$ cat src/rtl/mlp_seq_classifier_pkg.sv
// Shared dimensions, word types, FSM states and default RedWine
// weights for the time-multiplexed MLP classifier.
package mlp_seq_pkg;

  localparam int N_IN_DEF   = 11;
  localparam int IN_W_DEF   = 4;
  localparam int N_HID_DEF  = 2;
  localparam int N_OUT_DEF  = 6;
  localparam int W_W_DEF    = 8;
  localparam int B_W_DEF    = 16;
  localparam int ACC0_W_DEF = 13;
  localparam int HID_W_DEF  = 12;
  localparam int ACC1_W_DEF = 20;
  localparam int OUT_W_DEF  = 19;

  typedef logic signed [W_W_DEF-1:0]    w_t;
  typedef logic signed [B_W_DEF-1:0]    b_t;
  typedef logic signed [ACC0_W_DEF-1:0] acc0_t;
  typedef logic signed [ACC1_W_DEF-1:0] acc1_t;

  typedef enum logic [1:0] {
    IDLE,
    L0,
    L1,
    DONE
  } state_t;

  localparam w_t W0 [N_HID_DEF][N_IN_DEF] = '{
    '{-8'sd13, -8'sd68, -8'sd26, -8'sd23, -8'sd17, 8'sd15,
      -8'sd8, 8'sd30, -8'sd24, 8'sd15, 8'sd46},
    '{-8'sd23, 8'sd0, -8'sd3, -8'sd19, 8'sd6, -8'sd3,
      8'sd28, 8'sd26, -8'sd13, -8'sd23, -8'sd17}
  };

  localparam b_t B0 [N_HID_DEF] = '{16'sd468, 16'sd342};

  localparam w_t W1 [N_OUT_DEF][N_HID_DEF] = '{
    '{-8'sd75, 8'sd1},
    '{-8'sd19, 8'sd10},
    '{8'sd2, 8'sd51},
    '{8'sd18, 8'sd17},
    '{8'sd30, -8'sd24},
    '{8'sd25, -8'sd55}
  };

  localparam b_t B1 [N_OUT_DEF] = '{
    16'sd5452, 16'sd4388, 16'sd1284,
    16'sd4148, 16'sd350, -16'sd5639
  };

  function automatic int imax(input int a, input int b);
    return (a > b) ? a : b;
  endfunction

endpackage

$ cat src/rtl/mlp_seq_classifier_mac.sv
// Signed MAC with bias load, clear and relu+truncate output.
// Feature input is unsigned and zero-extended before multiply.
module mlp_seq_mac #(
  parameter int X_W   = 4,
  parameter int W_W   = 8,
  parameter int B_W   = 16,
  parameter int ACC_W = 13,
  parameter int OUT_W = 12
) (
  input  logic                    clk,
  input  logic                    rst_n,
  input  logic                    i_clr,
  input  logic                    i_load,
  input  logic                    i_en,
  input  logic signed [B_W-1:0]   i_bias,
  input  logic        [X_W-1:0]   i_x,
  input  logic signed [W_W-1:0]   i_w,
  output logic        [OUT_W-1:0] o_relu
);

  localparam int P_W = X_W + 1 + W_W;
  localparam int S_W = (P_W > ACC_W) ? P_W : ACC_W;

  logic signed [ACC_W-1:0] r_acc;
  logic signed [S_W-1:0]   w_prod;
  logic signed [S_W-1:0]   w_sum;

  assign w_prod = S_W'($signed({1'b0, i_x})) * S_W'(i_w);
  assign w_sum  = S_W'(r_acc) + w_prod;

  // accumulator wraps at ACC_W bits
  always_ff @(posedge clk) begin
    if (!rst_n) begin
      r_acc <= '0;
    end else if (i_clr) begin
      r_acc <= '0;
    end else if (i_load) begin
      r_acc <= ACC_W'(i_bias);
    end else if (i_en) begin
      r_acc <= ACC_W'(w_sum);
    end
  end

  assign o_relu = r_acc[ACC_W-1] ? '0 : OUT_W'(r_acc);

endmodule

$ cat src/rtl/mlp_seq_classifier.sv
// Time-multiplexed 2-layer MLP classifier: one MAC per cycle,
// running argmax, valid/ready on both sides.
module mlp_seq_classifier
  import mlp_seq_pkg::*;
#(
  parameter int N_IN   = N_IN_DEF,
  parameter int IN_W   = IN_W_DEF,
  parameter int N_HID  = N_HID_DEF,
  parameter int N_OUT  = N_OUT_DEF,
  parameter int W_W    = W_W_DEF,
  parameter int B_W    = B_W_DEF,
  parameter int ACC0_W = ACC0_W_DEF,
  parameter int HID_W  = HID_W_DEF,
  parameter int ACC1_W = ACC1_W_DEF,
  parameter int OUT_W  = OUT_W_DEF,
  parameter int IDX_W  = $clog2(N_OUT),
  parameter logic signed [W_W-1:0] PW0 [N_HID][N_IN]  = W0,
  parameter logic signed [B_W-1:0] PB0 [N_HID]        = B0,
  parameter logic signed [W_W-1:0] PW1 [N_OUT][N_HID] = W1,
  parameter logic signed [B_W-1:0] PB1 [N_OUT]        = B1
) (
  input  logic                   clk,
  input  logic                   rst_n,
  input  logic                   in_valid,
  output logic                   in_ready,
  input  logic [N_IN*IN_W-1:0]   inp,
  output logic                   out_valid,
  input  logic                   out_ready,
  output logic [N_OUT*OUT_W-1:0] predo,
  output logic [IDX_W-1:0]       out
);

  localparam int K_W = $clog2(imax(N_IN, N_HID) + 1);
  localparam int N_W = $clog2(imax(N_HID, N_OUT) + 1);

  state_t r_state;
  state_t w_next;

  logic [N_IN*IN_W-1:0] r_x;
  logic [K_W-1:0]       r_k;
  logic [N_W-1:0]       r_n;
  logic [HID_W-1:0]     r_hid [N_HID];
  logic [OUT_W-1:0]     r_pred [N_OUT];
  logic [OUT_W-1:0]     r_best;
  logic [IDX_W-1:0]     r_idx;

  logic w_accept;
  logic w_k0_end;
  logic w_k1_end;
  logic w_h_last;
  logic w_o_last;
  logic w_fin;
  logic w_wr0;
  logic w_wr1;

  logic        [IN_W-1:0]  w_x0;
  logic        [HID_W-1:0] w_x1;
  logic signed [W_W-1:0]   w_w0;
  logic signed [W_W-1:0]   w_w1;
  logic signed [B_W-1:0]   w_b0;
  logic signed [B_W-1:0]   w_b1;
  logic        [HID_W-1:0] w_h;
  logic        [OUT_W-1:0] w_y;

  assign w_accept = in_valid && (r_state == IDLE);
  assign w_k0_end = (r_k == K_W'(N_IN));
  assign w_k1_end = (r_k == K_W'(N_HID));
  assign w_h_last = (r_n == N_W'(N_HID - 1));
  assign w_o_last = (r_n == N_W'(N_OUT - 1));
  // r_n == N_OUT marks the settle cycle after the last output write
  assign w_fin    = (r_n == N_W'(N_OUT));
  assign w_wr0    = (r_state == L0) && w_k0_end;
  assign w_wr1    = (r_state == L1) && !w_fin && w_k1_end;

  always_comb begin
    w_x0 = '0;
    w_x1 = '0;
    w_w0 = '0;
    w_w1 = '0;
    w_b0 = PB0[0];
    w_b1 = PB1[0];
    for (int i = 0; i < N_IN; i++) begin
      if (r_k == K_W'(i)) w_x0 = r_x[i*IN_W +: IN_W];
    end
    for (int h = 0; h < N_HID; h++) begin
      if (r_k == K_W'(h)) w_x1 = r_hid[h];
      for (int i = 0; i < N_IN; i++) begin
        if (r_n == N_W'(h) && r_k == K_W'(i)) w_w0 = PW0[h][i];
      end
      if (!w_accept && h > 0 && r_n == N_W'(h - 1)) w_b0 = PB0[h];
    end
    for (int o = 0; o < N_OUT; o++) begin
      for (int h = 0; h < N_HID; h++) begin
        if (r_n == N_W'(o) && r_k == K_W'(h)) w_w1 = PW1[o][h];
      end
      if (r_state == L1 && o > 0 && r_n == N_W'(o - 1)) w_b1 = PB1[o];
    end
  end

  mlp_seq_mac #(
    .X_W  (IN_W),
    .W_W  (W_W),
    .B_W  (B_W),
    .ACC_W(ACC0_W),
    .OUT_W(HID_W)
  ) u_mac0 (
    .clk   (clk),
    .rst_n (rst_n),
    .i_clr (1'b0),
    .i_load(w_accept || (w_wr0 && !w_h_last)),
    .i_en  ((r_state == L0) && !w_k0_end),
    .i_bias(w_b0),
    .i_x   (w_x0),
    .i_w   (w_w0),
    .o_relu(w_h)
  );

  mlp_seq_mac #(
    .X_W  (HID_W),
    .W_W  (W_W),
    .B_W  (B_W),
    .ACC_W(ACC1_W),
    .OUT_W(OUT_W)
  ) u_mac1 (
    .clk   (clk),
    .rst_n (rst_n),
    .i_clr (w_accept),
    .i_load((w_wr0 && w_h_last) || (w_wr1 && !w_o_last)),
    .i_en  ((r_state == L1) && !w_fin && !w_k1_end),
    .i_bias(w_b1),
    .i_x   (w_x1),
    .i_w   (w_w1),
    .o_relu(w_y)
  );

  always_ff @(posedge clk) begin
    if (!rst_n) r_state <= IDLE;
    else        r_state <= w_next;
  end

  always_comb begin
    w_next = r_state;
    unique case (r_state)
      IDLE:    if (in_valid) w_next = L0;
      L0:      if (w_k0_end && w_h_last) w_next = L1;
      L1:      if (w_fin) w_next = DONE;
      DONE:    if (out_ready) w_next = IDLE;
      default: w_next = IDLE;
    endcase
  end

  always_comb begin
    in_ready  = (r_state == IDLE);
    out_valid = (r_state == DONE);
    out       = r_idx;
    predo     = '0;
    for (int o = 0; o < N_OUT; o++) begin
      predo[(N_OUT-1-o)*OUT_W +: OUT_W] = r_pred[o];
    end
  end

  always_ff @(posedge clk) begin
    if (!rst_n) begin
      r_x    <= '0;
      r_k    <= '0;
      r_n    <= '0;
      r_best <= '0;
      r_idx  <= '0;
      for (int h = 0; h < N_HID; h++) r_hid[h] <= '0;
      for (int o = 0; o < N_OUT; o++) r_pred[o] <= '0;
    end else if (w_accept) begin
      r_x <= inp;
      r_k <= '0;
      r_n <= '0;
    end else if (r_state == L0) begin
      if (w_k0_end) begin
        r_k <= '0;
        r_n <= w_h_last ? '0 : r_n + N_W'(1);
        for (int h = 0; h < N_HID; h++) begin
          if (r_n == N_W'(h)) r_hid[h] <= w_h;
        end
      end else begin
        r_k <= r_k + K_W'(1);
      end
    end else if (r_state == L1 && !w_fin) begin
      if (w_k1_end) begin
        r_k <= '0;
        r_n <= r_n + N_W'(1);
        for (int o = 0; o < N_OUT; o++) begin
          if (r_n == N_W'(o)) r_pred[o] <= w_y;
        end
        // strict compare keeps the lowest index on ties
        if (r_n == '0 || w_y > r_best) begin
          r_best <= w_y;
          r_idx  <= IDX_W'(r_n);
        end
      end else begin
        r_k <= r_k + K_W'(1);
      end
    end
  end

endmodule
$ cat config.mk
export PLATFORM = ihp-sg13g2
export DESIGN_NAME = mlp_seq_classifier
export DESIGN_NICKNAME = d
export VERILOG_FILES = /design/src/rtl/mlp_seq_classifier_pkg.sv /design/src/rtl/mlp_seq_classifier_mac.sv /design/src/rtl/mlp_seq_classifier.sv
export SDC_FILE = /design/constraint.sdc
export NUM_CORES = 1
export LEC_CHECK = 0
export BUFFER_PORTS_ARGS = -buffer_cell sg13g2_buf_2
export CAP_MARGIN = 10
export CORE_MARGIN = 22
export CORE_UTILIZATION = 45
export CTS_BUF_LIST = sg13g2_buf_8
export DETAILED_ROUTE_END_ITERATION = 10
export PLACE_DENSITY = 0.63
export SKIP_CTS_REPAIR_TIMING = 1
export SYNTH_ARGS = -nofsm -noshare
export SYNTH_HDL_FRONTEND = slang
export SYNTH_SLANG_ARGS = --single-unit
$ cat constraint.sdc
create_clock -name clk -period 4.6 [get_ports clk]
set_clock_uncertainty 0.15 [all_clocks]
set_input_delay 0.23 -clock clk [delete_from_list [all_inputs] [get_ports clk]]
set_output_delay 0.23 -clock clk [all_outputs]
set_load 0.02 [all_outputs]
$ cat ihp-sg13g2_excerpts/config.mk
# Some lines of ihp-sg13g2/config.mk
# The design's config.mk overrides what is set with ?=.
export DONT_USE_CELLS += \
sg13g2_lgcp_1 \
sg13g2_sighold \
sg13g2_slgcp_1 \
sg13g2_dfrbp_2
export MIN_ROUTING_LAYER    ?= Metal2
export MAX_ROUTING_LAYER    ?= Metal5
$ cat ihp-sg13g2_excerpts/tech.lef
# Some lines of ihp-sg13g2/lef/sg13g2_tech.lef
LAYER Metal2
  TYPE ROUTING ;
  DIRECTION VERTICAL ;
  PITCH 0.48 ;
  WIDTH 0.20 ;
END Metal2
LAYER Metal3
  TYPE ROUTING ;
  DIRECTION HORIZONTAL ;
  PITCH 0.42 ;
  WIDTH 0.20 ;
END Metal3
LAYER Metal4
  TYPE ROUTING ;
  DIRECTION VERTICAL ;
  PITCH 0.48 ;
  WIDTH 0.20 ;
END Metal4
LAYER Metal5
  TYPE ROUTING ;
  DIRECTION HORIZONTAL ;
  PITCH 0.42 ;
  WIDTH 0.20 ;
END Metal5
# Some lines of ihp-sg13g2/lef/sg13g2_stdcell.lef
SITE CoreSite
  CLASS CORE ;
  SIZE 0.48 BY 3.78 ;
END CoreSite
$ cat ihp-sg13g2_excerpts/setRC.tcl
# Some lines of ihp-sg13g2/setRC.tcl
# kohm/um and pF/um, for estimates until the routed wires are extracted.
set_layer_rc -layer Metal2 -resistance 2.53519E-03 -capacitance 1.69121E-04
set_layer_rc -layer Metal3 -resistance 1.54329E-03 -capacitance 1.82832E-04
set_layer_rc -layer Metal4 -resistance 6.31424E-04 -capacitance 1.66454E-04
set_layer_rc -layer Metal5 -resistance 6.84051E-04 -capacitance 8.57431E-05
set_wire_rc -signal -resistance 2.07259E-03 -capacitance 1.73072E-04
set_wire_rc -clock -resistance 2.48603E-03 -capacitance 1.44812E-04
$ cat ihp-sg13g2_excerpts/cells.lib
/* Parts of the Liberty data used for synthesis and timing (excerpt, values as in the source). It
   holds, for a selection of cell families, the type with the most instances after synthesis (run
   1). Some cells of the worst setup path after synthesis (run 1) are included. Some of that path's
   arcs have their delay table, with only the index points near the path's slews and loads. Of an
   arc's conditions, only those that set its delay on the path are kept. Everything else is left
   out. */
/* ihp-sg13g2/lib/sg13g2_stdcell_typ_1p20V_25C.lib */
library (sg13g2_stdcell_typ_1p20V_25C) {
  delay_model : table_lookup;
  capacitive_load_unit (1,pf);
  leakage_power_unit : "1pW";
  time_unit : "1ns";
  voltage_unit : "1V";
  input_threshold_pct_fall : 50;
  input_threshold_pct_rise : 50;
  nom_temperature : 25;
  nom_voltage : 1.2;
  output_threshold_pct_fall : 50;
  output_threshold_pct_rise : 50;
  slew_lower_threshold_pct_fall : 20;
  slew_lower_threshold_pct_rise : 20;
  slew_upper_threshold_pct_fall : 80;
  slew_upper_threshold_pct_rise : 80;
  operating_conditions (sg13g2_stdcell_typ_1p20V_25C) {
    process : 1;
    temperature : 25;
    voltage : 1.2;
  }
  lu_table_template (TIMING_DELAY_7x7ds1) {
    variable_1 : input_net_transition;
    variable_2 : total_output_net_capacitance;
  }
  cell (sg13g2_a21oi_1) {
    area : 9.072;
    cell_leakage_power : 114.477;
    pin (Y) {
      direction : "output";
      function : "!((A1*A2)+B1)";
    }
    pin (A1) {
      direction : "input";
      capacitance : 0.00301392;
    }
    pin (A2) {
      direction : "input";
      capacitance : 0.00304949;
    }
    pin (B1) {
      direction : "input";
      capacitance : 0.00287829;
    }
  }
  cell (sg13g2_a221oi_1) {
    area : 14.5152;
    pin (Y) {
      direction : "output";
      function : "!((A1*A2)+(B1*B2)+C1)";
      timing () {
        related_pin : "B1";
        timing_sense : negative_unate;
        timing_type : combinational;
        when : "(A1 * !A2 * B2 * !C1)";
        cell_rise (TIMING_DELAY_7x7ds1) {
          index_1 ("0.0186, 0.0966");
          index_2 ("0.001, 0.0234");
          values ( \
            "0.0954356, 0.296232", \
            "0.122105, 0.32595" \
          );
        }
      }
    }
    pin (A1) {
      direction : "input";
      capacitance : 0.00296655;
    }
    pin (A2) {
      direction : "input";
      capacitance : 0.00300247;
    }
    pin (B1) {
      direction : "input";
      capacitance : 0.00292453;
    }
    pin (B2) {
      direction : "input";
      capacitance : 0.00302059;
    }
    pin (C1) {
      direction : "input";
      capacitance : 0.0028559;
    }
  }
  cell (sg13g2_buf_4) {
    area : 14.5152;
    pin (X) {
      direction : "output";
      function : "A";
      timing () {
        related_pin : "A";
        timing_sense : positive_unate;
        timing_type : combinational;
        cell_fall (TIMING_DELAY_7x7ds1) {
          index_1 ("0.0186, 0.0966, 0.174");
          index_2 ("0.001, 0.0936");
          values ( \
            "0.0624446, 0.126646", \
            "0.0998451, 0.165055", \
            "0.124525, 0.191821" \
          );
        }
      }
    }
    pin (A) {
      direction : "input";
      capacitance : 0.00370215;
    }
  }
  cell (sg13g2_dfrbpq_1) {
    area : 48.9888;
    cell_leakage_power : 510.516;
    pin (Q) {
      direction : "output";
      function : "IQ";
    }
    pin (CLK) {
      direction : "input";
      capacitance : 0.00276968;
    }
    pin (D) {
      direction : "input";
      capacitance : 0.00141962;
    }
    pin (RESET_B) {
      direction : "input";
      capacitance : 0.00508666;
    }
    ff (IQ,IQN) {
      clear : "RESET_B'";
      clocked_on : "CLK";
      next_state : "D";
    }
  }
  cell (sg13g2_nand2_1) {
    area : 7.2576;
    cell_leakage_power : 81.2456;
    pin (Y) {
      direction : "output";
      function : "!(A*B)";
    }
    pin (A) {
      direction : "input";
      capacitance : 0.00288593;
    }
    pin (B) {
      direction : "input";
      capacitance : 0.00297812;
    }
  }
  cell (sg13g2_nand4_1) {
    area : 10.8864;
    pin (Y) {
      direction : "output";
      function : "!(A*B*C*D)";
      timing () {
        related_pin : "C";
        timing_sense : negative_unate;
        timing_type : combinational;
        cell_fall (TIMING_DELAY_7x7ds1) {
          index_1 ("0.0186, 0.0966");
          index_2 ("0.001, 0.0234");
          values ( \
            "0.0791897, 0.257114", \
            "0.10484, 0.287102" \
          );
        }
      }
    }
    pin (A) {
      direction : "input";
      capacitance : 0.00287103;
    }
    pin (B) {
      direction : "input";
      capacitance : 0.00301034;
    }
    pin (C) {
      direction : "input";
      capacitance : 0.00302907;
    }
    pin (D) {
      direction : "input";
      capacitance : 0.00299934;
    }
  }
  cell (sg13g2_nor2_1) {
    area : 7.2576;
    cell_leakage_power : 82.9235;
    pin (Y) {
      direction : "output";
      function : "!(A+B)";
    }
    pin (A) {
      direction : "input";
      capacitance : 0.00304068;
    }
    pin (B) {
      direction : "input";
      capacitance : 0.00291906;
    }
  }
  cell (sg13g2_nor4_2) {
    area : 21.7728;
    pin (Y) {
      direction : "output";
      function : "!(A+B+C+D)";
      timing () {
        related_pin : "D";
        timing_sense : negative_unate;
        timing_type : combinational;
        cell_rise (TIMING_DELAY_7x7ds1) {
          index_1 ("0.0186, 0.0966");
          index_2 ("0.001, 0.0468");
          values ( \
            "0.0622659, 0.339914", \
            "0.0865372, 0.365531" \
          );
        }
      }
    }
    pin (A) {
      direction : "input";
      capacitance : 0.00575888;
    }
    pin (B) {
      direction : "input";
      capacitance : 0.00571716;
    }
    pin (C) {
      direction : "input";
      capacitance : 0.00567206;
    }
    pin (D) {
      direction : "input";
      capacitance : 0.00553397;
    }
  }
  cell (sg13g2_o21ai_1) {
    area : 9.072;
    cell_leakage_power : 126.64;
    pin (Y) {
      direction : "output";
      function : "!((A1+A2)*B1)";
    }
    pin (A1) {
      direction : "input";
      capacitance : 0.00337155;
    }
    pin (A2) {
      direction : "input";
      capacitance : 0.0033406;
    }
    pin (B1) {
      direction : "input";
      capacitance : 0.00320963;
    }
  }
}
* Word-level counts from Yosys, hierarchy flattened
Memory sizes are Yosys's and may differ from the RTL's.
Index checks and enable logic that the tools add are counted.
** Word-level totals
- Register bits :: 108
- RAM bits :: 138
- Input bits :: 48
- Output and inout bits :: 119
- Word-level logic and storage cells :: 253
- Memories :: 2
** Operators by class
- Add/sub/neg operators :: 4
- Multipliers :: 2
- Order comparisons :: 1
- Equal/unequal tests :: 25
- Multiplexer cells :: 134
- Bitwise logic cells :: 11
- Reductions and logical operators :: 66
** Memory list
- r_pred :: words 6, bits a word 19, rd ports 6, clocked after memory_dff 0, wr ports 6, RTL line mlp_seq_classifier.sv:43 : logic [OUT_W-1:0] r_pred [N_OUT];
- r_hid :: words 2, bits a word 12, rd ports 2, clocked after memory_dff 0, wr ports 2, RTL line mlp_seq_classifier.sv:42 : logic [HID_W-1:0] r_hid [N_HID];
** Operators with widths (count)
- two-way mux 8 bit :: 35
- two-way mux 19 bit :: 7
- two-way mux 16 bit :: 4
- two-way mux 12 bit :: 5
- two-way mux 4 bit :: 15
- two-way mux 1 bit :: 53
- logical AND 1 bit :: 46
- two-way mux 20 bit :: 2
- two-way mux 13 bit :: 2
- adder 20 bit :: 1
- multiplier 13 x 8 -> 20 bit :: 1
- > comparator 19 bit :: 1
- == test 4 x 3 -> 1 bit (second input constant) :: 4
- == test 4 bit (second input constant) :: 4
- two-way mux 3 bit :: 5
- adder 13 bit :: 1
- multiplier 5 x 8 -> 13 bit :: 1
- two-way mux 11 bit :: 1
- == test 3 bit (second input constant) :: 3
- == test 4 x 2 -> 1 bit (second input constant) :: 2
- two-way mux 2 bit :: 4
- bitwise OR 1 bit :: 8
- one-hot mux 2 bit (4 select lines) :: 1
- nonzero test 2 bit :: 4
- other kinds (19) :: 33

* Depth between registers and ports, before layout
Gate-level depths: netlist (run 1).
- Depth after elaboration :: 28
- Depth in mapped cells :: 28

* Hierarchy
From an unflattened synthesis (run 1), not the netlist that was laid out.
** Second synthesis, totals
- Cells, all modules :: 2823
- Area, all modules :: 37199.5 um2
** Modules (own cells, without submodules)
- mlp_seq_classifier :: times used 1, cells each 1269, area an instance 20176.6 um2, sequential area each 10434.6 um2
- mlp_seq_mac at u_mac1 :: times used 1, cells each 1083, area an instance 11774.4 um2, sequential area each 979.8 um2
- mlp_seq_mac at u_mac0 :: times used 1, cells each 471, area an instance 5248.5 um2, sequential area each 636.9 um2

* Worst setup path after synthesis (run 1)
No wires, ideal clock.
- Path type :: register -> register
- From :: reg r_n[1]
- To :: reg u_mac1.r_acc[17]
- Library setup time :: 0.135 ns
- Arrival :: 2.982 ns
- Data required time :: 4.315 ns
- Slack :: 1.333 ns
- Stages on the path, launching flop included :: 25
- Buffers on the path :: 6
- Period minus slack after synthesis :: 3.267 ns
- Cells stage by stage :: dfrbpq_1 -> buf_8 -> buf_8 -> nor4_2 -> buf_4 -> nand4_1 -> xor2_1 -> xnor2_1 -> xor2_1 -> nor2b_2 -> nor3_2 -> nor4_2 -> nand4_1 -> o21ai_1 -> a22oi_1 -> nor4_2 -> o21ai_1 -> buf_4 -> a221oi_1 -> buf_2 -> o21ai_1 -> buf_4 -> nand2b_2 -> and4_1 -> nor4_2
** Between the ends
- Longest elaborated chain between the ends :: 18
- Elaborated cells on any way between the ends :: 50
- Those cells by class :: 1 x add/sub; 1 x mul; 6 x eq/ne; 17 x mux; 25 x reduce/logical
** RTL lines
- start, declared :: RTL line mlp_seq_classifier.sv:41 : logic [N_W-1:0] r_n;
- start signal, assigned :: RTL line mlp_seq_classifier.sv:178 : r_n <= w_h_last ? '0 : r_n + N_W'(1);
- start signal, assigned :: RTL line mlp_seq_classifier.sv:188 : r_n <= r_n + N_W'(1);
- logical NOT 3 bit :: RTL line mlp_seq_classifier.sv:94 : if (r_n == N_W'(o) && r_k == K_W'(h)) w_w1 = PW1[o][h];
- logical AND 1 bit :: RTL line mlp_seq_classifier.sv:94
- two-way mux 8 bit (12 in series) :: RTL line mlp_seq_classifier.sv:94
- multiplier 13 x 8 -> 20 bit :: RTL line mlp_seq_classifier_mac.sv:28 : assign w_prod = S_W'($signed({1'b0, i_x})) * S_W'(i_w);
- adder 20 bit :: RTL line mlp_seq_classifier_mac.sv:29 : assign w_sum = S_W'(r_acc) + w_prod;
- two-way mux 20 bit :: RTL line mlp_seq_classifier_mac.sv:39 : end else if (i_en) begin
- two-way mux 20 bit :: RTL line mlp_seq_classifier_mac.sv:37 : end else if (i_load) begin
- end signal, assigned :: RTL line mlp_seq_classifier_mac.sv:38 : r_acc <= ACC_W'(i_bias);
- end signal, assigned :: RTL line mlp_seq_classifier_mac.sv:40 : r_acc <= ACC_W'(w_sum);
- end, declared :: RTL line mlp_seq_classifier_mac.sv:24 : logic signed [ACC_W-1:0] r_acc;
Parallel ways exist; a longest one is shown, timed or not. The select of a mux whose other input is x is not followed.
A chain may end at the register's enable or synchronous reset.

* Worst setup path in the final report (run 1)
- From :: reg r_k[1]
- To :: reg u_mac1.r_acc[17]
** Between the ends
- Longest elaborated chain between the ends :: 18
- Elaborated cells on any way between the ends :: 42
- Those cells by class :: 1 x add/sub; 1 x mul; 3 x eq/ne; 16 x mux; 21 x reduce/logical
** RTL lines
- start, declared :: RTL line mlp_seq_classifier.sv:40 : logic [K_W-1:0] r_k;
- start signal, assigned :: RTL line mlp_seq_classifier.sv:183 : r_k <= r_k + K_W'(1);
- start signal, assigned :: RTL line mlp_seq_classifier.sv:198 : r_k <= r_k + K_W'(1);
- logical NOT 4 bit :: RTL line mlp_seq_classifier.sv:86, mlp_seq_classifier.sv:94
- logical AND 1 bit :: RTL line mlp_seq_classifier.sv:94
- two-way mux 8 bit (12 in series) :: RTL line mlp_seq_classifier.sv:94
- multiplier 13 x 8 -> 20 bit :: RTL line mlp_seq_classifier_mac.sv:28
- adder 20 bit :: RTL line mlp_seq_classifier_mac.sv:29
- two-way mux 20 bit :: RTL line mlp_seq_classifier_mac.sv:39
- two-way mux 20 bit :: RTL line mlp_seq_classifier_mac.sv:37
Parallel ways exist; a longest one is shown, timed or not. The select of a mux whose other input is x is not followed.

* Cells and area after synthesis (run 1), for the excerpt's cell types
** Instances and area
- o21ai_1 :: count 280, area of all instances 2540.2 um2
- nor2_1 :: count 278, area of all instances 2017.6 um2
- nand2_1 :: count 275, area of all instances 1995.8 um2
- dfrbpq_1 :: count 246, area of all instances 12051.2 um2
- a21oi_1 :: count 232, area of all instances 2104.7 um2
- a221oi_1 :: count 44, area of all instances 638.7 um2
- nand4_1 :: count 37, area of all instances 402.8 um2
- buf_4 :: count 26, area of all instances 377.4 um2
- nor4_2 :: count 5, area of all instances 108.9 um2
- other types (31) :: count 1263, area of all instances 13397.5 um2
- all cells :: count 2686, area of all instances 35634.8 um2

* Slew, load and delay along the worst setup path after synthesis (run 1)
No wires, ideal clock.
** Launch
- Path type :: register -> register
- Clock arrival at the launching flip-flop :: 0.0000 ns
** Arc by arc
- dfrbpq_1 :: arc CLK->Q, edges rise->fall, slew at the input 0.0000 ns, fanout 1, output load 0.0084 pF, arc delay 0.1635 ns, output arrival 0.1635 ns
- buf_8 :: arc A->X, edges fall->fall, slew at the input 0.0358 ns, fanout 5, output load 0.0220 pF, arc delay 0.0786 ns, output arrival 0.2421 ns
- buf_8 :: arc A->X, edges fall->fall, slew at the input 0.0244 ns, fanout 10, output load 0.0323 pF, arc delay 0.0768 ns, output arrival 0.3189 ns
- nor4_2 :: arc A->Y, edges fall->rise, slew at the input 0.0278 ns, fanout 4, output load 0.0128 pF, arc delay 0.1852 ns, output arrival 0.5042 ns
- buf_4 :: arc A->X, edges rise->rise, slew at the input 0.1686 ns, fanout 10, output load 0.0380 pF, arc delay 0.1716 ns, output arrival 0.6758 ns
- nand4_1 :: arc C->Y, edges rise->fall, slew at the input 0.0597 ns, fanout 1, output load 0.0057 pF, arc delay 0.1303 ns, output arrival 0.8061 ns
- xor2_1 :: arc A->X, edges fall->fall, slew at the input 0.1038 ns, fanout 1, output load 0.0051 pF, arc delay 0.1298 ns, output arrival 0.9359 ns
- xnor2_1 :: arc B->Y, edges fall->rise, slew at the input 0.0738 ns, fanout 3, output load 0.0117 pF, arc delay 0.1336 ns, output arrival 1.0694 ns
- xor2_1 :: arc B->X, edges rise->rise, slew at the input 0.1314 ns, fanout 6, output load 0.0173 pF, arc delay 0.2110 ns, output arrival 1.2805 ns
- nor2b_2 :: arc B_N->Y, edges rise->rise, slew at the input 0.1724 ns, fanout 3, output load 0.0123 pF, arc delay 0.1750 ns, output arrival 1.4555 ns
- nor3_2 :: arc A->Y, edges rise->fall, slew at the input 0.0735 ns, fanout 1, output load 0.0057 pF, arc delay 0.0545 ns, output arrival 1.5100 ns
- nor4_2 :: arc B->Y, edges fall->rise, slew at the input 0.0351 ns, fanout 1, output load 0.0029 pF, arc delay 0.1232 ns, output arrival 1.6332 ns
- nand4_1 :: arc A->Y, edges rise->fall, slew at the input 0.0890 ns, fanout 3, output load 0.0116 pF, arc delay 0.1685 ns, output arrival 1.8017 ns
- o21ai_1 :: arc A2->Y, edges fall->rise, slew at the input 0.1670 ns, fanout 1, output load 0.0032 pF, arc delay 0.1239 ns, output arrival 1.9256 ns
- a22oi_1 :: arc B1->Y, edges rise->fall, slew at the input 0.0911 ns, fanout 2, output load 0.0079 pF, arc delay 0.0952 ns, output arrival 2.0208 ns
- nor4_2 :: arc C->Y, edges fall->rise, slew at the input 0.0881 ns, fanout 2, output load 0.0065 pF, arc delay 0.1456 ns, output arrival 2.1665 ns
- o21ai_1 :: arc A1->Y, edges rise->fall, slew at the input 0.1211 ns, fanout 1, output load 0.0036 pF, arc delay 0.0907 ns, output arrival 2.2572 ns
- buf_4 :: arc A->X, edges fall->fall, slew at the input 0.0518 ns, fanout 5, output load 0.0172 pF, arc delay 0.0897 ns, output arrival 2.3469 ns
- a221oi_1 :: arc B1->Y, edges fall->rise, slew at the input 0.0292 ns, fanout 1, output load 0.0027 pF, arc delay 0.1140 ns, output arrival 2.4609 ns
- buf_2 :: arc A->X, edges rise->rise, slew at the input 0.1040 ns, fanout 4, output load 0.0130 pF, arc delay 0.1145 ns, output arrival 2.5754 ns
- o21ai_1 :: arc A2->Y, edges rise->fall, slew at the input 0.0414 ns, fanout 1, output load 0.0036 pF, arc delay 0.0572 ns, output arrival 2.6326 ns
- buf_4 :: arc A->X, edges fall->fall, slew at the input 0.0440 ns, fanout 4, output load 0.0138 pF, arc delay 0.0835 ns, output arrival 2.7162 ns
- nand2b_2 :: arc A_N->Y, edges fall->fall, slew at the input 0.0265 ns, fanout 2, output load 0.0054 pF, arc delay 0.0982 ns, output arrival 2.8144 ns
- and4_1 :: arc C->X, edges fall->fall, slew at the input 0.0480 ns, fanout 1, output load 0.0054 pF, arc delay 0.0990 ns, output arrival 2.9134 ns
- nor4_2 :: arc D->Y, edges fall->rise, slew at the input 0.0313 ns, fanout 1, output load 0.0014 pF, arc delay 0.0687 ns, output arrival 2.9821 ns
** End of the path
- Arrival :: 2.9821 ns
- Data required time :: 4.3154 ns
- Slack :: 1.3333 ns

==> impl_results.md, run 1 <==
- Outcome: complete, no violations
- DP HPWL: 69,790 um
- Pwr dens: 125.2 mW/mm2
- Max_cap viols: 0
- Fill cells: 4,690
- Total chip power: 4.918 mW
- Max clock buf depth: 3
- Pins Over Slew Limit: 0
- Clk pin slew, worst setup/hold paths: 40 ps
- LEAKAGE: 2632 nW
- Starting DRT DRC Count: 1,294
- Critical path data arrival time: 4200 ps
- Drt drc: 0
- CTS tree: built
- Row count: 74
- Number of synthesized register bits: 246
- Final setup fails: 0
- Syn_area_per_cell: 13.27 um2
- Ys flop type: dfrbpq_1
- Post-layout min period: 4198 ps
- Max_slew headroom: 78.87%
- Die X: 325.4 um
- CP max stage delay: 270 ps
- Critical Path, Cell by Cell: nor3_2 > buf_1 > buf_1 > nand2_2 > nor3_2 > xnor2_1 > xnor2_1 > buf_1 > mux2_1 > o21ai_1 > nand3_1 > a22oi_1 > nand2b_1 > a22oi_1 > nor4_2 > o21ai_1 > buf_2 > a221oi_1 > buf_2 > o21ai_1 > nand2b_2 > and4_1 > nor4_2
- Sequential element share of the synthesized area: 33.82%
- Final ANT Viol Nets: 0
- Startpoint types: flop
- CTS sink cnt: 246
- WL per Instance: 27.62 um
- Via Count: 19,420
- GP Congestion: 0.5577
- Final net count: 3,129
- DRT Pass-1 Iters: 5
- Unrepaired setup endpoints after global routing: false
- I/O pin cnt: 167
- Netlist cell types: 40
- Crit path kind: reg2reg
- Worst setup EP type: flop
- Share of the synthesized area in the top cell type: 33.82%
- First-pass GRT wire length: 128,100 um
- Worst path slowest cell: nor3_2
- Multi-input logic area: 0.02035 mm2
- Most frequent cells in the layout: o21ai_1, nor2_1, nand2_1
- Post-synth top area cell: dfrbpq_1
- Most common cell after layout, fill and taps aside: o21ai_1
- Wirelength, routed: 85,110 um
- Post-placement setup slack: 290.7 ps
- Vias in the first global route: 18,520
- Clock Latency Late Sink: 310 ps
- Num CTS Buffers: 40
- Tcrit/Tclk final: 91.25%
- Post-Syn Area: 0.03564 mm2
- GR Overflow Total: 0
- Tapcells: 0
- Final setup TNS: 0 ps
- Vias per cell: 6.302
- Max-fanout violation count: 0
- Initial antenna violation count: 0
- Area delta synth->final: 10.24%
- Total GRT Usage: 10.22%
- CTS root buffer: buf_8
- Critical Path RT: 4610 ps
- Largest net degree at the start of global routing: 9
- Final hold violations: 0
- Tightest Pin Transition: 529.7 ps
- Share of cells above drive strength 1: 7.920%
- Core area: 0.07868 mm2
- Die area: 0.1059 mm2
- Min Hold Slack: 46.90 ps
- Yosys Warn Count: 1
- Final worst setup slack: 402.3 ps
- Initial Utilization: 45.29%
- Worst hold path class: in2reg
- H-Tree Level Count: 3
- CP Max Fanout: 8
- ANT cells: 0
- Max Clk Rate: 0.2382 GHz
- Synth Instances: 2,686
- Port bufs: 166
- Register area: 0.01205 mm2
- Worst vdd rail ir drop: 0.008990 V
- Area contributors post-synth: dfrbpq_1, xnor2_1, o21ai_1
- Die H: 325.4 um
through the flow:
stage / instances / cell area, um2 / utilization (%)
after detailed placement: 2991 / 37540 / 47.71
after global routing: 3081 / 39290 / 49.93
final: 3081 / 39290 / 49.93
after CTS: 3033 / 38520 / 48.95
after global placement: 2991 / 37540 / 47.71
after floorplan: 2931 / 37410 / -
synthesized netlist by cell type (49+ instances only):
library cell and count:
o21ai_1 280, nor2_1 278, nand2_1 275, dfrbpq_1 246
a21oi_1 232, buf_1 223, nand3_1 203, xnor2_1 176
nand2b_1 85, nor3_1 59, xor2_1 57, inv_1 55
buf_2 51, a22oi_1 49
where the power goes:
group | total (mW) | switching [mW] | internal (mW)
sequential | 2.98 | 0.0317 | 2.95
combinational | 0.718 | 0.425 | 0.292
clock | 1.22 | 0.555 | 0.659
final timing paths:
| kind | from | endpoint | slack (ps) | cells after the start |
|---|---|---|---|---|
| max | r_k[1] | u_mac1.r_acc[17] | 400 | 23 |
| min | in_valid | r_x[14] | 50 | 3 |
| max reg2reg | r_k[1] | u_mac1.r_acc[17] | 400 | 23 |
| min reg2reg | r_hid[0][16] | r_hid[0][16] | 130 | 2 |
layout make-up:
cell class              count  area share [%]
multi-input cells        2064           51.79
flip-flops and latches    246           30.67
repair buffers            427           9.726
tie cells                 246           4.544
clock buffers              41           2.462
inverters                  56          0.7805
clock inverters             1         0.01847
per-layer routing:
metal | up-vias | routed length (um) | GRT usage, % | part of all wire [%]
Metal2 | 8873 | 43310 | 25.59 | 51
Metal1 | 9813 | - | - | -
Metal5 | - | 59 | 0 | 0.069
Metal4 | 16 | 5675 | 0.6511 | 6.7
Metal3 | 715 | 36070 | 15.72 | 42
sequential cells by signal, summed over array words and instances, names as in the netlist:
signal	flops
r_k	4
r_hid	24
r_best	19
u_mac1.r_acc	20
out	3
r_x	44
r_pred	114
r_state	2
u_mac0.r_acc	13
r_n	3
critical path: cells and delay by family, from the launching register on:
family / cells / cell delay [ps]
compound gates: 6 / 840
flops: 1 / 230
buf+inv: 5 / 880
mux: 1 / 220
xor+xnor: 2 / 340
simple gates: 9 / 1380
cell families (layout without fill, tap and decap cells):
kind of cell           after synthesis  in the layout  share of synthesized area [%]
XOR/XNOR                           233            233                          9.491
flip-flops                         246            246                          33.82
multiplexers                        43             43                          2.301
other                                1            246                        0.02037
AND/OR/NAND/NOR                   1142           1142                          27.49
AO/OA/AOI/OAI                      646            646                          17.80
buffers and inverters              375            525                          9.078
No activity file was read; power rests on OpenSTA's default activity.
==> inputs of run 2 (changes only) <==
- CORE_ASPECT_RATIO: not set -> 0.6
==> run 2 against run 1 <==
Net effect: clock power hardly changed; total power rose by 0.22%; first-iteration DRC count decreased by 14%; critical path type unchanged; worst setup slack lost 180 ps; die area rose by 0.77%; via count is 0.37% lower; highest routed layer unchanged; critical path depth is 1 higher; clock-buffer cell count unchanged.
==> impl_results.md, run 2 (synthesis gave the netlist of run 1 again) <==
- Startpoint types: flop (unchanged)
- CTS root buffer: buf_8 (unchanged)
- Num CTS Buffers: 40 (unchanged)
- Register share of total power: 60.6% (was 60.7%)
- Tapcells: 0 (unchanged)
- Max Clk Rate: 0.2285 GHz (was 0.2382 GHz)
- Area delta synth->final: 10.45% (was 10.24%)
- Sw frac: 20.76% (was 20.57%)
- Largest net degree at the start of global routing: 9 (unchanged)
- Reg-to-Reg Start: r_k[1] (unchanged)
- WL per Instance: 28.51 um (was 27.62 um)
- Metal3 WL: 45,310 um (was 36,070 um)
- CP Max Fanout: 8 (unchanged)
- Int Pwr: 3.903 mW (about the same)
- Pins Over Slew Limit: 0 (unchanged)
- First-pass GRT wire length: 132,900 um (was 128,100 um)
- Drt drc: 0 (unchanged)
- Port bufs: 166 (unchanged)
- Total GRT Usage: 10.49% (was 10.22%)
- GP Congestion: 0.5597 (was 0.5577)
- Tightest Pin Transition: 580.3 ps (was 529.7 ps)
- Critical path origin: r_k[1] (unchanged)
- GR Overflow Total: 0 (unchanged)
- Pwr dens: 125.2 mW/mm2 (about the same)
- Die area: 0.1067 mm2 (was 0.1059 mm2)
- Top reg by flops: r_pred (unchanged)
- Most frequent cells in the layout: o21ai_1, nor2_1, nand2_1 (unchanged)
- Final core occ: 50.34% (was 49.93%)
- Max reg flops: 114 (unchanged)
- Starting DRT DRC Count: 1,107 (was 1,294)
- Clock Latency Late Sink: 310 ps (about the same)
- Critical Path RT: 4610 ps (about the same)
- Max-fanout violation count: 0 (unchanged)
- Fill cells: 4,685 (was 4,690)
- Crit path kind: reg2reg (unchanged)
- Clk pin slew, worst setup/hold paths: 50 ps (was 40 ps)
- Metal2 Wirelength: 38,820 um (was 43,310 um)
- ANT cells: 0 (unchanged)
- Max clock buf depth: 3 (unchanged)
- DR WL Metal4: 3000 um (was 5675 um)
- Critical path data arrival time: 4380 ps (was 4200 ps)
- Post-layout min period: 4376 ps (was 4198 ps)
- Most common cell after layout, fill and taps aside: o21ai_1 (unchanged)
- Share of cells above drive strength 1: 7.727% (was 7.920%)
- Power share of the combinational group: 14.6% (about the same)
- Tcrit/Tclk final: 95.13% (was 91.25%)
- Total chip power: 4.928 mW (was 4.918 mW)
- NetSw: 1.023 mW (was 1.012 mW)
- Unrepaired setup endpoints after global routing: false (unchanged)
- Final net count: 3,140 (was 3,129)
- Worst hold path class: in2reg (unchanged)
- Outcome: complete, no violations (unchanged)
- Final ANT Viol Nets: 0 (unchanged)
- Crit path to: u_mac1.r_acc[19] (was u_mac1.r_acc[17])
- Largest regs: r_pred (114), r_x (44), r_hid (24) (unchanged)
- Initial Utilization: 45.58% (was 45.29%)
- CTS sink cnt: 246 (unchanged)
- Cell depth of the worst flop-to-flop path: 24 (was 23)
- Clock network power share: 24.9% (was 24.7%)
- Final setup TNS: 0 ps (unchanged)
- Worst setup EP type: flop (unchanged)
- Worst vdd rail ir drop: 0.003895 V (was 0.008990 V)
- Core area: 0.07819 mm2 (was 0.07868 mm2)
- Vias in the first global route: 19,200 (was 18,520)
- Final setup fails: 0 (unchanged)
- CTS tree: built (unchanged)
- Initial antenna violation count: 0 (unchanged)
- LEAKAGE: 2589 nW (was 2632 nW)
- Via Count: 19,350 (was 19,420)
- Max_cap viols: 0 (unchanged)
- Min Hold Slack: 40.95 ps (was 46.90 ps)
- Wirelength, routed: 88,190 um (was 85,110 um)
- H-Tree Level Count: 3 (unchanged)
- DRT Pass-1 Iters: 5 (unchanged)
- I/O pin cnt: 167 (unchanged)
- Die H: 262.0 um (was 325.4 um)
- R2r setup slk: 220 ps (was 400 ps)
- Row count: 57 (was 74)
- Final hold violations: 0 (unchanged)
- FF-to-FF End: u_mac1.r_acc[19] (was u_mac1.r_acc[17])
- Die X: 407.3 um (was 325.4 um)
- Max_slew headroom: 76.86% (was 78.87%)
- Vias per cell: 6.255 (was 6.302)
- DP HPWL: 72,180 um (was 69,790 um)
## run 2: through the flow
stage	area (um2)	cells	worst slack, ps
global placement	37620	3002	327.5
detailed placement	37620	3002	207.1
floorplan	37410	2931	1333
CTS	38600	3045	166.1
finish	39360	3093	223.8
global route	39360	3093	15.77
## run 2: worst min-delay path by stage
stage / from / end / slack [ps] / cells after the start
2_1_floorplan: r_hid[0][10] / r_hid[0][10] / 110 / 2
3_3_place_gp: r_hid[0][23] / r_hid[0][23] / 120 / 2
3_5_place_dp: r_hid[0][14] / r_hid[0][14] / 130 / 2
5_1_grt: rst_n / r_best[5] / 6 / 2
4_1_cts: inp[7] / r_x[7] / -90 / 3
6_report: rst_n / r_best[5] / 40 / 2
## run 2: critical path, cell delays in order (launching register included)
cell and delay [ps]:
dfrbpq_1 260, nor3_2 190, buf_1 180, buf_1 210, buf_1 230, buf_1 230, nand4_1 420, xor2_1 190
xnor2_1 200, a21oi_1 70, o21ai_1 180, xnor2_1 150, xnor2_1 170, xnor2_1 140, xnor2_1 180, nand2b_1 130
nor2b_1 110, nor2_1 60, a221oi_1 130, buf_2 130, buf_1 80, o21ai_1 90, a21oi_1 110, xnor2_1 90
a221oi_1 140
## run 2: cell type report
type                            instances  area (um2)  share of cell area [%]
Inverter                               56       306.6                  0.7791
Clock inverter                          2       10.89                 0.02766
Clock buffer                           41       967.1                   2.457
Multi-Input combinational cell       2064       20340                   51.68
Sequential cell                       246       12050                   30.62
Timing Repair Buffer                  438        3896                   9.897
Tie cell                              246        1785                   4.536
## run 2: layer usage
metal,track usage [%],part of all wire [%]
Metal2,21.53,44
Metal3,19.84,51
Metal4,0.2218,3.4
Metal5,0.4100,1.2
## run 2: power by group through the flow
| stage | logic (mW) | registers (mW) | clock network, mW |
|---|---|---|---|
| after global placement | 0.663 | 3.01 | 0 |
| after floorplan | 0.577 | 2.99 | 0 |
| after detailed placement | 0.678 | 3.02 | 0 |
| final | 0.718 | 2.98 | 1.22 |
| after CTS | 0.682 | 2.99 | 1.24 |
| after global routing | 0.792 | 2.99 | 1.32 |
==> inputs of run 3 (changes only) <==
- CORE_UTILIZATION: 45 -> 30
- PLACE_DENSITY: 0.63 -> 0.45
- clock period: 4.6 -> 4.7 ns (I/O delays scaled with it)
==> run 3 against run 2 <==
Net effect: design area fell by 0.21%; sequential share of layout area rose by 0.065 points; combinational power hardly changed; via count fell by 2.1%; fmax increased by 2.2%; core utilization shrank 17 points; total power fell by 1.3%; worst setup slack improved by 190 ps; critical endpoint is now u_mac1.r_acc[18]; largest cell class unchanged.
==> impl_results.md, run 3 (synthesis gave the netlist of run 1 again) <==
- Final core occ: 33.40% (was 50.34%)
- Row count: 70 (was 57)
- First-pass GRT wire length: 143,700 um (was 132,900 um)
- Critical path data arrival time: 4300 ps (was 4380 ps)
- Post-layout min period: 4283 ps (was 4376 ps)
- Clock Latency Late Sink: 300 ps (was 310 ps)
- Critical Path RT: 4710 ps (was 4610 ps)
- DP HPWL: 80,920 um (was 72,180 um)
- Area delta synth->final: 10.21% (was 10.45%)
- Worst hold path class: in2reg (unchanged)
- Outcome: complete, no violations (unchanged)
- Via Count: 18,940 (was 19,350)
- Critical path origin: r_k[1] (unchanged)
- Die X: 489.0 um (was 407.3 um)
- Total GRT Usage: 8.141% (was 10.49%)
- CTS tree: built (unchanged)
- CP bufs+invs: 3 (was 6)
- Crit path kind: reg2reg (unchanged)
- CP Max Fanout: 8 (unchanged)
- Port bufs: 166 (unchanged)
- Vias per cell: 6.149 (was 6.255)
- Max_slew headroom: 71.05% (was 76.86%)
- Startpoint types: flop (unchanged)
- Num CTS Buffers: 40 (unchanged)
- Largest net degree at the start of global routing: 9 (unchanged)
- H-Tree Level Count: 3 (unchanged)
- CTS sink cnt: 246 (unchanged)
- Max Clk Rate: 0.2335 GHz (was 0.2285 GHz)
- Most frequent cells in the layout: o21ai_1, nor2_1, nand2_1 (unchanged)
- Core area: 0.1176 mm2 (was 0.07819 mm2)
- GP Congestion: 0.5115 (was 0.5597)
- Fill cells: 7,912 (was 4,685)
- Final net count: 3,128 (was 3,140)
- Final worst setup slack: 416.5 ps (was 223.8 ps)
- Critical Path, Cell by Cell: nor3_2 > buf_1 > buf_1 > nand2_1 > a21oi_1 > xnor2_1 > xnor2_1 > xor2_1 > nor4_1 > nor4_2 > xnor2_1 > xnor2_1 > nor2b_1 > or2_1 > a221oi_1 > buf_1 > o21ai_1 > o21ai_1 > mux2_1 > a221oi_1 (was nor3_2 > buf_1 > buf_1 > buf_1 > buf_1 > nand4_1 > xor2_1 > xnor2_1 > a21oi_1 > o21ai_1 > xnor2_1 > xnor2_1 > xnor2_1 > xnor2_1 > nand2b_1 > nor2b_1 > nor2_1 > a221oi_1 > buf_2 > buf_1 > o21ai_1 > a21oi_1 > xnor2_1 > a221oi_1)
- Reg-to-Reg Start: r_k[1] (unchanged)
- Tcrit/Tclk final: 91.14% (was 95.13%)
- Tightest Pin Transition: 725.8 ps (was 580.3 ps)
- R2r setup slk: 420 ps (was 220 ps)
- LEAKAGE: 5024 nW (was 2589 nW)
- Post-placement setup slack: 493.8 ps (was 207.1 ps)
- Worst path slowest cell: xnor2_1 (was nand4_1)
- ANT cells: 0 (unchanged)
- Cell depth of the worst flop-to-flop path: 20 (was 24)
- Max-fanout violation count: 0 (unchanged)
- Starting DRT DRC Count: 975 (was 1,107)
- Drt drc: 0 (unchanged)
- I/O pin cnt: 167 (unchanged)
- Int Pwr: 3.819 mW (was 3.903 mW)
- Multi-input logic area: 0.02034 mm2 (unchanged)
- Wirelength, routed: 97,810 um (was 88,190 um)
- DRT Pass-1 Iters: 5 (unchanged)
- Final ANT Viol Nets: 0 (unchanged)
- GR Overflow Total: 0 (unchanged)
- Register area: 0.01205 mm2 (unchanged)
- Max clock buf depth: 3 (unchanged)
- Unrepaired setup endpoints after global routing: false (unchanged)
- Top reg by flops: r_pred (unchanged)
- Tapcells: 0 (unchanged)
- Die area: 0.1520 mm2 (was 0.1067 mm2)
- CP top delay family: simple AND/OR/NAND/NOR gates (was XOR/XNOR gates)
- Worst vdd rail ir drop: 0.005934 V (was 0.003895 V)
- Most common cell after layout, fill and taps aside: o21ai_1 (unchanged)
- Final hold violations: 0 (unchanged)
- Clk pin slew, worst setup/hold paths: 40 ps (was 50 ps)
- Die H: 311.0 um (was 262.0 um)
- NetSw: 1.042 mW (was 1.023 mW)
- Vias in the first global route: 19,420 (was 19,200)
- Final setup fails: 0 (unchanged)
- Clock network power share: 25.2% (was 24.9%)
- Initial antenna violation count: 0 (unchanged)
- Largest regs: r_pred (114), r_x (44), r_hid (24) (unchanged)
- Power share of the combinational group: 14.8% (was 14.6%)
- Pins Over Slew Limit: 0 (unchanged)
- CTS root buffer: buf_8 (unchanged)
- FF-to-FF End: u_mac1.r_acc[18] (was u_mac1.r_acc[19])
- Share of cells above drive strength 1: 7.760% (was 7.727%)
- Final setup TNS: 0 ps (unchanged)
- CP max stage delay: 370 ps (was 420 ps)
- Initial Utilization: 30.30% (was 45.58%)
- Pwr dens: 123.9 mW/mm2 (was 125.2 mW/mm2)
- CP most frequent cell: xnor2_1 (unchanged)
- WL per Instance: 31.76 um (was 28.51 um)
- Sw frac: 21.41% (was 20.76%)
- Max_cap viols: 0 (unchanged)
- Worst setup EP type: flop (unchanged)
- Number of cells on the critical path: 20 (was 24)
- Crit path to: u_mac1.r_acc[18] (was u_mac1.r_acc[19])
- Register share of total power: 60.0% (was 60.6%)
- Max reg flops: 114 (unchanged)
[run 3: how the worst min path moves through the flow]
stage            startpoint      endpoint  cells past startpoint
5_1_grt            in_valid       r_x[21]                      3
2_1_floorplan  r_hid[0][10]  r_hid[0][10]                      2
3_3_place_gp   r_hid[0][19]  r_hid[0][19]                      2
3_5_place_dp    r_hid[0][9]   r_hid[0][9]                      2
4_1_cts             inp[37]       r_x[37]                      3
6_report           in_valid       r_x[21]                      3
[run 3: area by class of cell]
| type | instances | share of cell area [%] |
|---|---|---|
| Multi-Input combinational cell | 2064 | 51.79 |
| Sequential cell | 246 | 30.68 |
| Timing Repair Buffer | 426 | 9.715 |
| Tie cell | 246 | 4.546 |
| Clock buffer | 41 | 2.462 |
| Inverter | 56 | 0.7807 |
| Clock inverter | 1 | 0.01848 |
[run 3: power groups by stage]
stage	combinational (mW)	clock, mW	sequential, mW
floorplan	0.565	0	2.93
global placement	0.678	0	2.95
global route	0.803	1.33	2.92
finish	0.720	1.22	2.92
CTS	0.693	1.25	2.92
detailed placement	0.689	0	2.95
[run 3: routing by layer]
| layer | part of all wire (%) | wire (um) | GRT usage [%] | up-vias |
|---|---|---|---|---|
| Metal5 | 0.24 | 236 | 0.04236 | - |
| Metal4 | 1.6 | 1613 | 0.01092 | 12 |
| Metal3 | 55 | 54270 | 16.89 | 335 |
| Metal2 | 43 | 41690 | 15.35 | 8778 |
| Metal1 | - | - | - | 9814 |
[run 3: per-stage QoR]
stage	std cells	total power [mW]	hold slack (ps)	area, um2
detailed placement	2992	3.641	125.8	37550
floorplan	2931	3.490	112.3	37410
CTS	3034	4.860	-88.11	38530
global placement	2992	3.631	124.8	37550
finish	3080	4.865	46.62	39280
global route	3080	5.053	6.342	39280
[run 3: worst min-delay path, cell delays in order]
cell and delay, ps:
buf_2 110, nand3_1 70, a21oi_1 50
